--- src/rtl/fetch_pkg.sv ---
// Shared types and constants for the instruction fetch stage.
package fetch_pkg;

    typedef enum logic [1:0] {
        StIdle,
        StBusy,
        StDrain
    } fetch_state_e;

    localparam logic [31:0] NOP_INSTR = 32'h00000013;
    localparam int unsigned PC_STEP   = 4;

endpackage

--- src/rtl/fetch_buf.sv ---
// Two-entry FIFO of fetched {instr, pc}; flush wins over push.
module fetch_buf
    import fetch_pkg::*;
#(
    parameter int unsigned        ADDR_W   = 32,
    parameter logic [ADDR_W-1:0]  RESET_PC = '0
) (
    input  logic              clk,
    input  logic              rst,
    input  logic              push_i,
    input  logic              pop_i,
    input  logic              flush_i,
    input  logic [31:0]       push_instr_i,
    input  logic [ADDR_W-1:0] push_pc_i,
    output logic [1:0]        count_o,
    output logic              head_valid_o,
    output logic [31:0]       head_instr_o,
    output logic [ADDR_W-1:0] head_pc_o
);

    logic [31:0]       instr_q [2];
    logic [ADDR_W-1:0] pc_q    [2];
    logic              rd_ptr_q;
    logic              wr_ptr_q;
    logic [1:0]        count_q;
    logic [ADDR_W-1:0] last_pc_q;
    logic              do_pop;

    assign do_pop = pop_i && (count_q != 2'd0);

    always_ff @(posedge clk) begin
        if (rst) begin
            rd_ptr_q  <= 1'b0;
            wr_ptr_q  <= 1'b0;
            count_q   <= 2'd0;
            last_pc_q <= RESET_PC;
        end else begin
            // pc_o keeps showing the last head once the queue empties
            last_pc_q <= head_pc_o;
            if (flush_i) begin
                rd_ptr_q <= 1'b0;
                wr_ptr_q <= 1'b0;
                count_q  <= 2'd0;
            end else begin
                if (push_i) begin
                    instr_q[wr_ptr_q] <= push_instr_i;
                    pc_q[wr_ptr_q]    <= push_pc_i;
                    wr_ptr_q          <= ~wr_ptr_q;
                end
                if (do_pop) begin
                    rd_ptr_q <= ~rd_ptr_q;
                end
                count_q <= count_q + {1'b0, push_i} - {1'b0, do_pop};
            end
        end
    end

    overflow_a: assert property (@(posedge clk) disable iff (rst)
        !(push_i && !flush_i && (count_q == 2'd2)));

    assign count_o      = count_q;
    assign head_valid_o = (count_q != 2'd0);
    assign head_instr_o = head_valid_o ? instr_q[rd_ptr_q] : NOP_INSTR;
    assign head_pc_o    = head_valid_o ? pc_q[rd_ptr_q] : last_pc_q;

endmodule

--- src/rtl/fetch_unit.sv ---
// Instruction fetch: PC, req/ack memory interface, 2-deep queue to decode, redirects.
// Define FETCH_PERF_EN to add saturating transfer and bubble counters.
module fetch_unit
    import fetch_pkg::*;
#(
    parameter int unsigned        ADDR_W   = 32,
    parameter logic [ADDR_W-1:0]  RESET_PC = '0
) (
    input  logic              clk,
    input  logic              rst,
    output logic              imem_req_o,
    output logic [ADDR_W-1:0] imem_addr_o,
    input  logic              imem_ack_i,
    input  logic [31:0]       imem_rdata_i,
    output logic [31:0]       instr_o,
    output logic [ADDR_W-1:0] pc_o,
    output logic              instr_valid_o,
    input  logic              instr_ready_i,
    input  logic              redirect_i,
    input  logic [ADDR_W-1:0] redirect_pc_i
`ifdef FETCH_PERF_EN
    ,
    output logic [31:0]       fetch_count_o,
    output logic [31:0]       bubble_count_o
`endif
);

    fetch_state_e      state_q, state_d;
    logic [ADDR_W-1:0] pc_q, pc_d;
    logic [ADDR_W-1:0] addr_q, addr_d;
    logic [ADDR_W-1:0] target;
    logic [ADDR_W-1:0] pc_inc;
    logic [1:0]        count;
    logic [1:0]        count_next;
    logic              transfer;
    logic              ack;
    logic              push;
    logic              room;
    logic              unused_pc_lsbs;

    assign target         = {redirect_pc_i[ADDR_W-1:2], 2'b00};
    assign unused_pc_lsbs = ^redirect_pc_i[1:0];
    assign pc_inc         = pc_q + ADDR_W'(PC_STEP);
    assign transfer       = instr_valid_o && instr_ready_i;
    assign ack            = imem_ack_i && imem_req_o;
    // Drained or redirected-away responses never enter the queue
    assign push           = ack && (state_q == StBusy) && !redirect_i;
    assign count_next     = count + {1'b0, push} - {1'b0, transfer};
    assign room           = (count_next <= 2'd1);

    always_ff @(posedge clk) begin
        if (rst) begin
            state_q <= StIdle;
            pc_q    <= RESET_PC;
            addr_q  <= RESET_PC;
        end else begin
            state_q <= state_d;
            pc_q    <= pc_d;
            addr_q  <= addr_d;
        end
    end

    always_comb begin
        state_d = state_q;
        pc_d    = pc_q;
        addr_d  = addr_q;
        unique case (state_q)
            StIdle: begin
                if (redirect_i) begin
                    state_d = StBusy;
                    pc_d    = target;
                    addr_d  = target;
                end else if (room) begin
                    state_d = StBusy;
                    addr_d  = pc_q;
                end
            end
            StBusy: begin
                if (redirect_i) begin
                    pc_d = target;
                    if (ack) begin
                        addr_d = target;
                    end else begin
                        state_d = StDrain;
                    end
                end else if (ack) begin
                    pc_d    = pc_inc;
                    addr_d  = pc_inc;
                    state_d = room ? StBusy : StIdle;
                end
            end
            StDrain: begin
                // The wrong-path request must complete before the target is issued
                if (redirect_i) begin
                    pc_d = target;
                end
                if (ack) begin
                    state_d = StBusy;
                    addr_d  = redirect_i ? target : pc_q;
                end
            end
            default: state_d = StIdle;
        endcase
    end

    always_comb begin
        imem_req_o  = (state_q != StIdle);
        imem_addr_o = addr_q;
    end

    fetch_buf #(
        .ADDR_W   (ADDR_W),
        .RESET_PC (RESET_PC)
    ) u_buf (
        .clk          (clk),
        .rst          (rst),
        .push_i       (push),
        .pop_i        (transfer),
        .flush_i      (redirect_i),
        .push_instr_i (imem_rdata_i),
        .push_pc_i    (addr_q),
        .count_o      (count),
        .head_valid_o (instr_valid_o),
        .head_instr_o (instr_o),
        .head_pc_o    (pc_o)
    );

`ifdef FETCH_PERF_EN
    logic [31:0] fetch_cnt_q;
    logic [31:0] bubble_cnt_q;

    always_ff @(posedge clk) begin
        if (rst) begin
            fetch_cnt_q  <= 32'd0;
            bubble_cnt_q <= 32'd0;
        end else begin
            if (transfer && (fetch_cnt_q != 32'hFFFFFFFF)) begin
                fetch_cnt_q <= fetch_cnt_q + 32'd1;
            end
            if (!instr_valid_o && (bubble_cnt_q != 32'hFFFFFFFF)) begin
                bubble_cnt_q <= bubble_cnt_q + 32'd1;
            end
        end
    end

    assign fetch_count_o  = fetch_cnt_q;
    assign bubble_count_o = bubble_cnt_q;
`endif

endmodule

--- config.mk ---
export PLATFORM = ihp-sg13g2
export DESIGN_NAME = fetch_unit
export DESIGN_NICKNAME = d
export VERILOG_FILES = /design/src/rtl/fetch_pkg.sv /design/src/rtl/fetch_buf.sv /design/src/rtl/fetch_unit.sv
export SDC_FILE = /design/constraint.sdc
export NUM_CORES = 1
export LEC_CHECK = 0
export BUFFER_PORTS_ARGS = -buffer_cell sg13g2_buf_2
export CORE_MARGIN = 25
export CORE_UTILIZATION = 40
export CTS_BUF_LIST = sg13g2_buf_16
export CTS_CLUSTER_DIAMETER = 50
export DETAILED_ROUTE_END_ITERATION = 7
export HOLD_SLACK_MARGIN = 0.1
export PLACE_DENSITY = 0.63
export SYNTH_ARGS = -nofsm -noshare
export SYNTH_HDL_FRONTEND = slang
export SYNTH_SLANG_ARGS = --single-unit
--- constraint.sdc ---
create_clock -name clk -period 2.7 [get_ports clk]
set_clock_uncertainty 0.1 [all_clocks]
set_input_delay 0.135 -clock clk [delete_from_list [all_inputs] [get_ports clk]]
set_output_delay 0.135 -clock clk [all_outputs]
set_load 0.02 [all_outputs]
==> run metrics, run 1 <==
outcome finished clean; sequential area share after synthesis 55.1%; PwrDens 371 mW/mm2; Flop pwr share 52.4%; count of cell types in the netlist 34; max-cap violations 0; clock slew at reported path FFs 0.02 ns; most frequent cells after synthesis dfrbpq_1, mux2_1, nand2_1; CP required 2.73 ns; first-pass GRT wire length between 60,000 and 70,000 um; post-synth top area share a little under three fifths; drt total wl 41,600 um; largest net degree at the start of global routing 9; Startpoint Class register; DP HPWL between 30,000 and 40,000 um; ant diodes 0; clk root buf buf_16; combinational share of power 7.0%; via count 8,330; Peak VDD IR 0.00362 V; Mapped Cells between 1,000 and 1,500; fmax ~470 MHz; hold buffers post-CTS 52; synth warn 1; Hold Path Class primary input to register; PortBufs 164; drt first pass iters 5; most common cell in the netlist dfrbpq_1; area grow syn2layout 30.9%; P_leak 1640 nW; Die Y 277 um; Final period util 78.5%; part of the power in the clock network 40.6%; unrepaired setup endpoints after global routing false; clk sinks 231; tapcell count 0; Initial Util 40.8%; remaining global-route overflow 0; total CTS buffers 48; overall routing resource usage 7.11%; setup TNS 0 ns; H-tree level count 3; Synth Register Bits 231; routability cong. approximately 0.54; Final Max Tran Viols 0; Filler cells 2,764; drt first-iter violations approximately 320; number of global-route vias before repair 9,109; Vias/cell ~5.3; Mapped Area 0.0206 mm2; CP Data Arrival Time 2.15 ns; initial antenna violation count 0; Placed Cells about 1,400; Worst-Skew Late Latency 0.26 ns; nets 1,617; proportion of layout cells with a drive suffix above 1 between 10% and 20%; fin cells 1,572; syn_area_per_cell 19.8 um2; Worst Tran Pin Value approximately 0.46 ns; WL/cell 26.5 um; pre-CTS setup slack 0.596 ns; Worst Path Max Fanout 8; clk buf depth 3; Final min period 2.12 ns; postcts setup bufs 0; Final Worst Setup Slack slightly below 0.6 ns; post-CTS resize count 0; area leader, netlist dfrbpq_1; Critical Path End Type register; TritonCTS clock tree done; DRC 0; sw frac 17.3%; Ports ~170; Final setup viols 0; Crit Path Class register to register; internal power 8.25 mW; Die X-Extent 277 um; Site Rows 59; max_slew headroom 81.5%; CORE AREA 0.0504 mm2; most used flip-flop cell after synthesis dfrbpq_1; max-fanout violation count 0; die area between 0.07 and 0.08 mm2; switching pwr ~1.7 mW; Synth area leaders dfrbpq_1, mux2_1, nand2_1; final hold vios 0; Routed Antenna Nets 0
layer usage:
metal   global-route usage, %  wire length (um)  part of all wire (%)
Metal2                   16.8             21700                    52
Metal5                      0                 0                     0
Metal4                      0               396                  0.95
Metal3                   12.1             19500                    47
state kept, by name, indices dropped and copies added, names as in the netlist, named ones only:
signal	flops
pc_q	32
u_buf.instr_q	64
u_buf.last_pc_q	32
imem_addr_o	32
u_buf.wr_ptr_q	1
u_buf.rd_ptr_q	1
state_q	2
u_buf.count_o	2
u_buf.pc_q	64
per-stage QoR:
| stage | total power, mW | utilization (%) | hold WS, ns | area, um2 |
|---|---|---|---|---|
| CTS | 10.0 | 53.4 | 0.100 | 26900 |
| global route | 10.3 | 53.4 | 0.117 | 26900 |
| finish | 9.98 | 53.4 | 0.113 | 26900 |
| global placement | 5.89 | 46.7 | 0.165 | 23600 |
| floorplan | 5.70 | - | 0.155 | 22200 |
| detailed placement | 5.91 | 46.7 | 0.168 | 23600 |
worst max-delay path: stages (launching register included):
cell and delay (ns):
dfrbpq_1 0.20, buf_1 0.14, nand3b_1 0.29, o21ai_1 0.16, nand4_1 0.19, a21oi_1 0.41
buf_2 0.22, buf_2 0.13, nand2_1 0.07, a21oi_1 0.07
power by group through the flow:
stage,logic (mW),clock network [mW],registers (mW)
after floorplan,0.475,0,5.22
after global placement,0.639,0,5.25
after detailed placement,0.649,0,5.26
after CTS,0.703,4.10,5.23
after global routing,0.780,4.24,5.26
final,0.699,4.05,5.22
logic make-up after synthesis:
| family | count (synthesis) | share of synthesized area, % |
|---|---|---|
| xor gates and xnor gates | 25 | 1.77 |
| DFF | 231 | 55.1 |
| and+or+nand+nor | 328 | 14.0 |
| AOI/OAI and AO/OA | 148 | 6.74 |
| buffers and inverters | 106 | 4.97 |
| muxes | 197 | 17.4 |
| other | 1 | 0.0353 |
cell usage in the layout, fill, tap and decap left out, drive strengths merged, types with 5 or more instances in the layout:
cell type and instances:
nand2 112, tiehi 231, nand3 51, nor2 15, nor2b 9, and2 43
o21ai 63, buf 317, xnor2 16, mux2 197, nor4 15, and3 5
nand2b 40, nor3 13, nand4 11, or2 5, a221oi 5, xor2 9
dfrbpq 231, inv 43, dlygate4sd3 52, a22oi 5, a21oi 73
area by class of cell:
cell class | instances | area (um2) | share of cell area [%]
inverter | 20 | 112 | 0.418
tie | 231 | 1680 | 6.23
clock buffer | 51 | 2310 | 8.60
sequential | 231 | 11300 | 42.0
multi-input combinational | 698 | 8210 | 30.5
timing repair buffer | 318 | 3080 | 11.5
clock inverter | 23 | 201 | 0.748
worst paths after layout:
check	start	to	slack [ns]	cells past startpoint
setup / recovery	state_q[0]	imem_addr_o[9]	0.58	9
hold / removal	redirect_pc_i[14]	pc_q[14]	0.11	4
setup reg to reg	state_q[0]	imem_addr_o[9]	0.58	9
hold reg to reg	pc_q[1]	pc_q[1]	0.17	1
No activity file was read; power rests on OpenSTA's default activity.
==> run 2, diff against run 1 <==
Settings changed: ABC_AREA set to 1.
Clock period 2.7 ns to 2.15 ns, I/O delays scaled along.
==> run 2 against run 1 <==
Effect of this change:
- non-clock buffer count rose by 40
- synthesized area down 0.49%
- register-to-register slack worse by 0.26 ns
- via count is 20% higher
- design area is 1.9% higher
- highest routed layer unchanged
==> run metrics, run 2 <==
Startpoint Class register; Hold Path Class primary input to register; Synth area leaders dfrbpq_1, nand2_1, o21ai_1; Metal3 wire length 20,300 um (+4.1%); Site Rows 59 (unchanged); Synth Register Bits 231 (unchanged); postcts setup bufs 0 (unchanged); syn_area_per_cell 15.0 um2 (-25%); setup TNS 0 ns (unchanged); largest net degree at the start of global routing 9 (unchanged); sequential area share after synthesis 55.3% (+0.27 points); count of cell types in the netlist 28 (-18%); post-synth top area share 55.3% (+0.27 points); nets 1,986 (+23%); final hold vios 0 (unchanged); H-tree level count 3 (unchanged); Die X-Extent 276 um (-0.20%); Crit Path Class register to primary output; PortBufs 164 (unchanged); tapcell count 0 (unchanged); Final setup viols 0 (unchanged); Worst Tran Pin Value 0.469 ns (+0.00417 ns); unrepaired setup endpoints after global routing false; max_slew headroom 81.3% (-0.17 points); Filler cells 2,843 (+2.9%); Routed Antenna Nets 0 (unchanged); synth warn 1 (unchanged); drt first pass iters 5 (unchanged); Metal2 Routed Length 23,500 um (+8.3%); sink of the worst hold path pc_q[20]; outcome finished clean; area grow syn2layout 34.1%; Final Max Tran Viols 0 (unchanged); clk root buf buf_16; initial antenna violation count 0 (unchanged); Util after Layout 54.5% (+1.1 points); via count 9,982 (+20%); Peak VDD IR 0.0115 V (+220%); most frequent cells after synthesis nand2_1, dfrbpq_1, o21ai_1; Hold Path Stages 4 (unchanged); Worst-Skew Late Latency 0.26 ns (about the same); clk buf depth 3 (unchanged); CP required 1.94 ns (-0.79 ns); Final period util 90.8%; Ports 167 (unchanged); Vias/cell 5.15 (-2.9%); Final min period just under 2 ns; Metal4 wire length 591 um (+49%); Initial Util 40.7% (-0.12 points); Critical Path End Type primary output; clk sinks 231 (unchanged); number of global-route vias before repair 10,500 (+15%); Mapped Cells 1,367 (+32%); TritonCTS clock tree done; Worst Path Max Fanout 8 (unchanged); Die Y 276 um (-0.20%); total CTS buffers 47 (-2.1%); WL/cell 22.9 um (-13%); DRC 0 (unchanged); remaining global-route overflow 0 (unchanged); fmax around 510 MHz; ant diodes 0 (unchanged); first-pass GRT wire length 69,000 um (+8.1%); PwrDens 453 mW/mm2 (+22%); overall routing resource usage 7.59% (+0.48 points); commonest cells after routing, fill and taps aside nand2_1, dfrbpq_1, tiehi; fin area 0.0274 mm2 (+1.9%); drt first-iter violations 373 (+15%); biggest registers after layout u_buf.instr_q: 64 flops, u_buf.pc_q: 64 flops; R2R cell count 12 (+3); max-fanout violation count 0 (unchanged); routability cong. 0.553 (+2.2%); drt total wl 44,500 um (+6.8%); area leader, netlist dfrbpq_1; Reg-to-Reg Start pc_q[2]; most common cell after layout, fill and taps aside nand2_1; most common cell in the netlist nand2_1; max-cap violations 0 (unchanged); min-delay src redirect_pc_i[20]; P_leak 1590 nW (-3.0%); total power 12.4 mW (+25%); Post-DP Area 0.0239 mm2 (+1.4%); r2r setup slk 0.32 ns (-0.26 ns); DP HPWL 34,500 um (+6.7%); CP Data Arrival Time 1.74 ns (-0.41 ns); CORE AREA 0.0503 mm2 (-0.21%); die area 0.0762 mm2 (-0.40%); reg2reg end pc_q[30]; clock slew at reported path FFs 0.02 ns (about the same); proportion of layout cells with a drive suffix above 1 13.5% (-2.1 points); Mapped Area 0.0205 mm2 (-0.49%); most used flip-flop cell after synthesis dfrbpq_1
[run 2: where the power goes]
group,internal [mW],total [mW],switching [mW]
Clock,3.50,5.06,1.56
Sequential,6.37,6.52,0.157
Combinational,0.354,0.844,0.489
Total,10.2,12.4,2.20
[run 2: timing repair]
action / CTS / global route
setup endpoints to repair: 1 / 7
hold endpoints to repair: 126 / 0
pin swaps: 0 / 0
resized for setup: 1 / 2
hold buffers: 65 / 0
[run 2: critical path: stages, from the launching register on]
cell and delay [ns]:
dfrbpq_1 0.21, nor2_1 0.06, inv_1 0.11, buf_1 0.18, buf_2 0.16, buf_1 0.15
buf_2 0.16, buf_2 0.15, o21ai_1 0.07, a21oi_1 0.11, buf_2 0.13
[run 2: worst max-delay path by stage]
stage / start / to / slack (ns) / depth (start not counted)
3_5_place_dp: u_buf.count_o[0] / instr_o[18] / 0.29 / 10
2_1_floorplan: state_q[0] / imem_addr_o[10] / 0.65 / 14
5_1_grt: u_buf.count_o[0] / instr_o[18] / 0.05 / 10
3_3_place_gp: u_buf.count_o[0] / instr_o[23] / 0.36 / 10
4_1_cts: u_buf.count_o[0] / instr_o[18] / 0.05 / 10
6_report: u_buf.count_o[0] / instr_o[18] / 0.20 / 10
[run 2: per-layer routing]
layer	vias to the layer above	track usage (%)	share of wire [%]
Metal4	0	0	1.3
Metal2	4402	18.2	53
Metal3	113	12.7	46
Metal1	5467	-	-
Metal5	-	0	0
[run 2: layout make-up]
class                           count  area [um2]  area share, %
Sequential cell                   231       11300           41.3
Multi-Input combinational cell    901        7570           27.6
Timing Repair Buffer              358        3560           13.0
Clock buffer                       51        2310           8.44
Tie cell                          231        1680           6.11
Inverter                          147         816           2.98
Clock inverter                     21         167          0.609
[run 2: cell families (layout without fill, tap and decap cells)]
kind of cell           Yosys count  count (layout)  synth area share (%)
AND/OR/NAND/NOR                554             554                  21.3
AO/OA/AOI/OAI                  341             341                  15.3
buffers and inverters          234             577                  7.61
flip-flops                     231             231                  55.3
XOR/XNOR                         6               6                 0.426
other                            1             231                0.0355
[run 2: stage by stage]
step	hold slack, ns	std cells	setup WS (ns)
floorplan	0.125	1597	0.647
global placement	0.165	1803	0.358
detailed placement	0.165	1803	0.295
CTS	0.104	1940	0.0460
global route	0.112	1940	0.0534
finish	0.141	1940	0.198
==> run 3, diff against run 2 <==
Settings changed: CORE_MARGIN 25 to 35, CORE_UTILIZATION 40 to 25, PLACE_DENSITY 0.63 to 0.44.
==> run 3 against run 2 <==
Effect of this change:
- the flow now finishes with violations (fanout limit)
- non-clock buffer count is 5 higher
- register-to-register slack worse by 0.05 ns
- sequential share of layout area is 2.3 points lower
- global-route usage is 2.4 points lower
- critical endpoint is now instr_o[22]
==> run metrics, run 3 (same netlist as run 2, synthesis figures left out) <==
Util after Layout 36.4% (-18 points); tapcell count 0 (unchanged); Die Y 356 um (+29%); outcome complete, but fails checks; biggest registers after layout u_buf.instr_q: 64 flops, u_buf.pc_q: 64 flops; Routed Antenna Nets 0 (unchanged); area grow syn2layout 42.0%; Final period util 88.2% (-2.5 points); commonest cells after routing, fill and taps aside nand2_1, dfrbpq_1, tiehi; CP required 1.94 ns (about the same); remaining global-route overflow 0 (unchanged); clk buf depth 3 (unchanged); postcts setup bufs 0 (unchanged); most common cell after layout, fill and taps aside nand2_1; ant diodes 0 (unchanged); PwrDens 526 mW/mm2 (+16%); proportion of layout cells with a drive suffix above 1 14.9% (+1.4 points); crit path to instr_o[22]; clk sinks 231 (unchanged); Peak VDD IR 0.00750 V (-35%); clock slew at reported path FFs 0.02 ns (about the same); Filler cells 5,162 (+82%); clk root buf buf_16; final hold vios 0 (unchanged); Crit Path Class register to primary output; nets 2,018 (+1.6%); Vias/cell 5.06 (-1.7%); first-pass GRT wire length 76,000 um (+10%); sequential cell area 0.0113 mm2 (unchanged); Die X-Extent 356 um (+29%); Slowest cell on crit path buf_1; Max stage delay on crit path 0.23 ns (+0.02 ns); setup TNS 0 ns (unchanged); max_slew headroom 83.9% (+2.6 points); Worst Path Max Fanout 8 (unchanged); initial antenna violation count 0 (unchanged); PortBufs 164 (unchanged); Worst Tran Pin Value 0.405 ns (-0.0645 ns); violated checks fanout limit; drt first-iter violations 308 (-17%); reg2reg end imem_addr_o[23]; Startpoint Class register; Setup crit start u_buf.count_o[0]; max-fanout violation count 1 (+1); Final min period 1.90 ns (-0.0546 ns); P_leak 3360 nW (+110%); total CTS buffers 74 (+57%); Critical Path End Type primary output; via count 10,100 (+0.85%); Worst-Skew Late Latency 0.31 ns (+0.05 ns); routability cong. 0.539 (-2.7%); Final Max Tran Viols 0 (unchanged); CP Data Arrival Time 1.69 ns (-0.05 ns); TritonCTS clock tree done; Final setup viols 0 (unchanged); die area 0.127 mm2 (+66%); Cell Chain, Critical Path nor2_1, inv_1, buf_1, buf_2, buf_1, o21ai_1, a21oi_1, buf_2; drt first pass iters 4 (-1); fmax 527 MHz (+2.9%); largest net degree at the start of global routing 17 (+8); Reg-to-Reg Start u_buf.count_o[0]; drt total wl 51,300 um (+15%); WL/cell 25.8 um (+12%); max-cap violations 0 (unchanged); Hold Path Class register to register; overall routing resource usage 5.23% (-2.4 points); unrepaired setup endpoints after global routing false; R2R cell count 11 (-1); number of global-route vias before repair 10,900 (+3.9%); Multi-input gate area 0.00757 mm2 (unchanged); Initial Util 25.6% (-15 points); CORE AREA 0.0799 mm2 (+59%); Ports 167 (unchanged); DP HPWL 40,400 um (+17%); r2r setup slk 0.27 ns (-0.05 ns); Site Rows 74 (+25%); H-tree level count 4 (+1); DRC 0 (unchanged)
-- run 3: cell count changes in the layout (fill, tap and decap cells not counted), sizes merged --
cell         change
buf             +36
inv             +13
dlygate4sd3      +2
-- run 3: worst min path at each step --
stage | startpoint | endpoint | cells after the start
floorplan | imem_ack_i | u_buf.wr_ptr_q | 2
global placement | pc_q[1] | pc_q[1] | 2
detailed placement | pc_q[1] | pc_q[1] | 2
CTS | pc_q[1] | pc_q[1] | 2
global route | pc_q[1] | pc_q[1] | 2
finish | pc_q[0] | pc_q[0] | 2
-- run 3: cell type report --
cell class	count	share of cell area [%]
Timing Repair Buffer	363	12.2
Inverter	147	2.81
Clock inverter	34	1.04
Sequential cell	231	39.0
Multi-Input combinational cell	901	26.1
Clock buffer	84	13.1
Tie cell	231	5.77
-- run 3: where the power goes --
group,internal (mW),total [mW],switching (mW)
sequential,6.37,6.53,0.159
clock,5.77,7.91,2.14
combinational,0.354,0.855,0.501
-- run 3: per-stage QoR --
stage | setup slack, ns | total power, mW | cells | cell area (um2) | hold WS, ns
global placement | 0.336 | 7.35 | 1805 | 23800 | 0.165
detailed placement | 0.259 | 7.36 | 1806 | 23800 | 0.169
finish | 0.253 | 15.3 | 1991 | 29000 | 0.177
CTS | 0.0828 | 15.4 | 1991 | 29000 | 0.175
global route | 0.0150 | 15.7 | 1991 | 29000 | 0.189
floorplan | 0.647 | 7.05 | 1597 | 22100 | 0.125
-- run 3: metal layers --
layer / global-route usage [%] / vias to the layer above / part of all wire (%) / wire length, um
Metal5: 0 / - / 0 / 0
Metal4: 0.00987 / 0 / 0.44 / 225
Metal3: 11.0 / 56 / 58 / 29500
Metal2: 9.74 / 4447 / 42 / 21600
Metal1: - / 5564 / - / -
-- run 3: what timing repair did --
action	CTS	global route
endpoints found under the hold margin	135	0
setup endpoints to repair	0	12
hold buffers	67	0
resized for setup	0	1
-- run 3: worst max-delay path: cells and delay by family, from the launching register on --
family | cells | cell delay (ns)
AO/OA/AOI/OAI | 2 | 0.18
AND/OR/NAND/NOR | 1 | 0.07
buffers and inverters | 5 | 0.90
flip-flops | 1 | 0.22
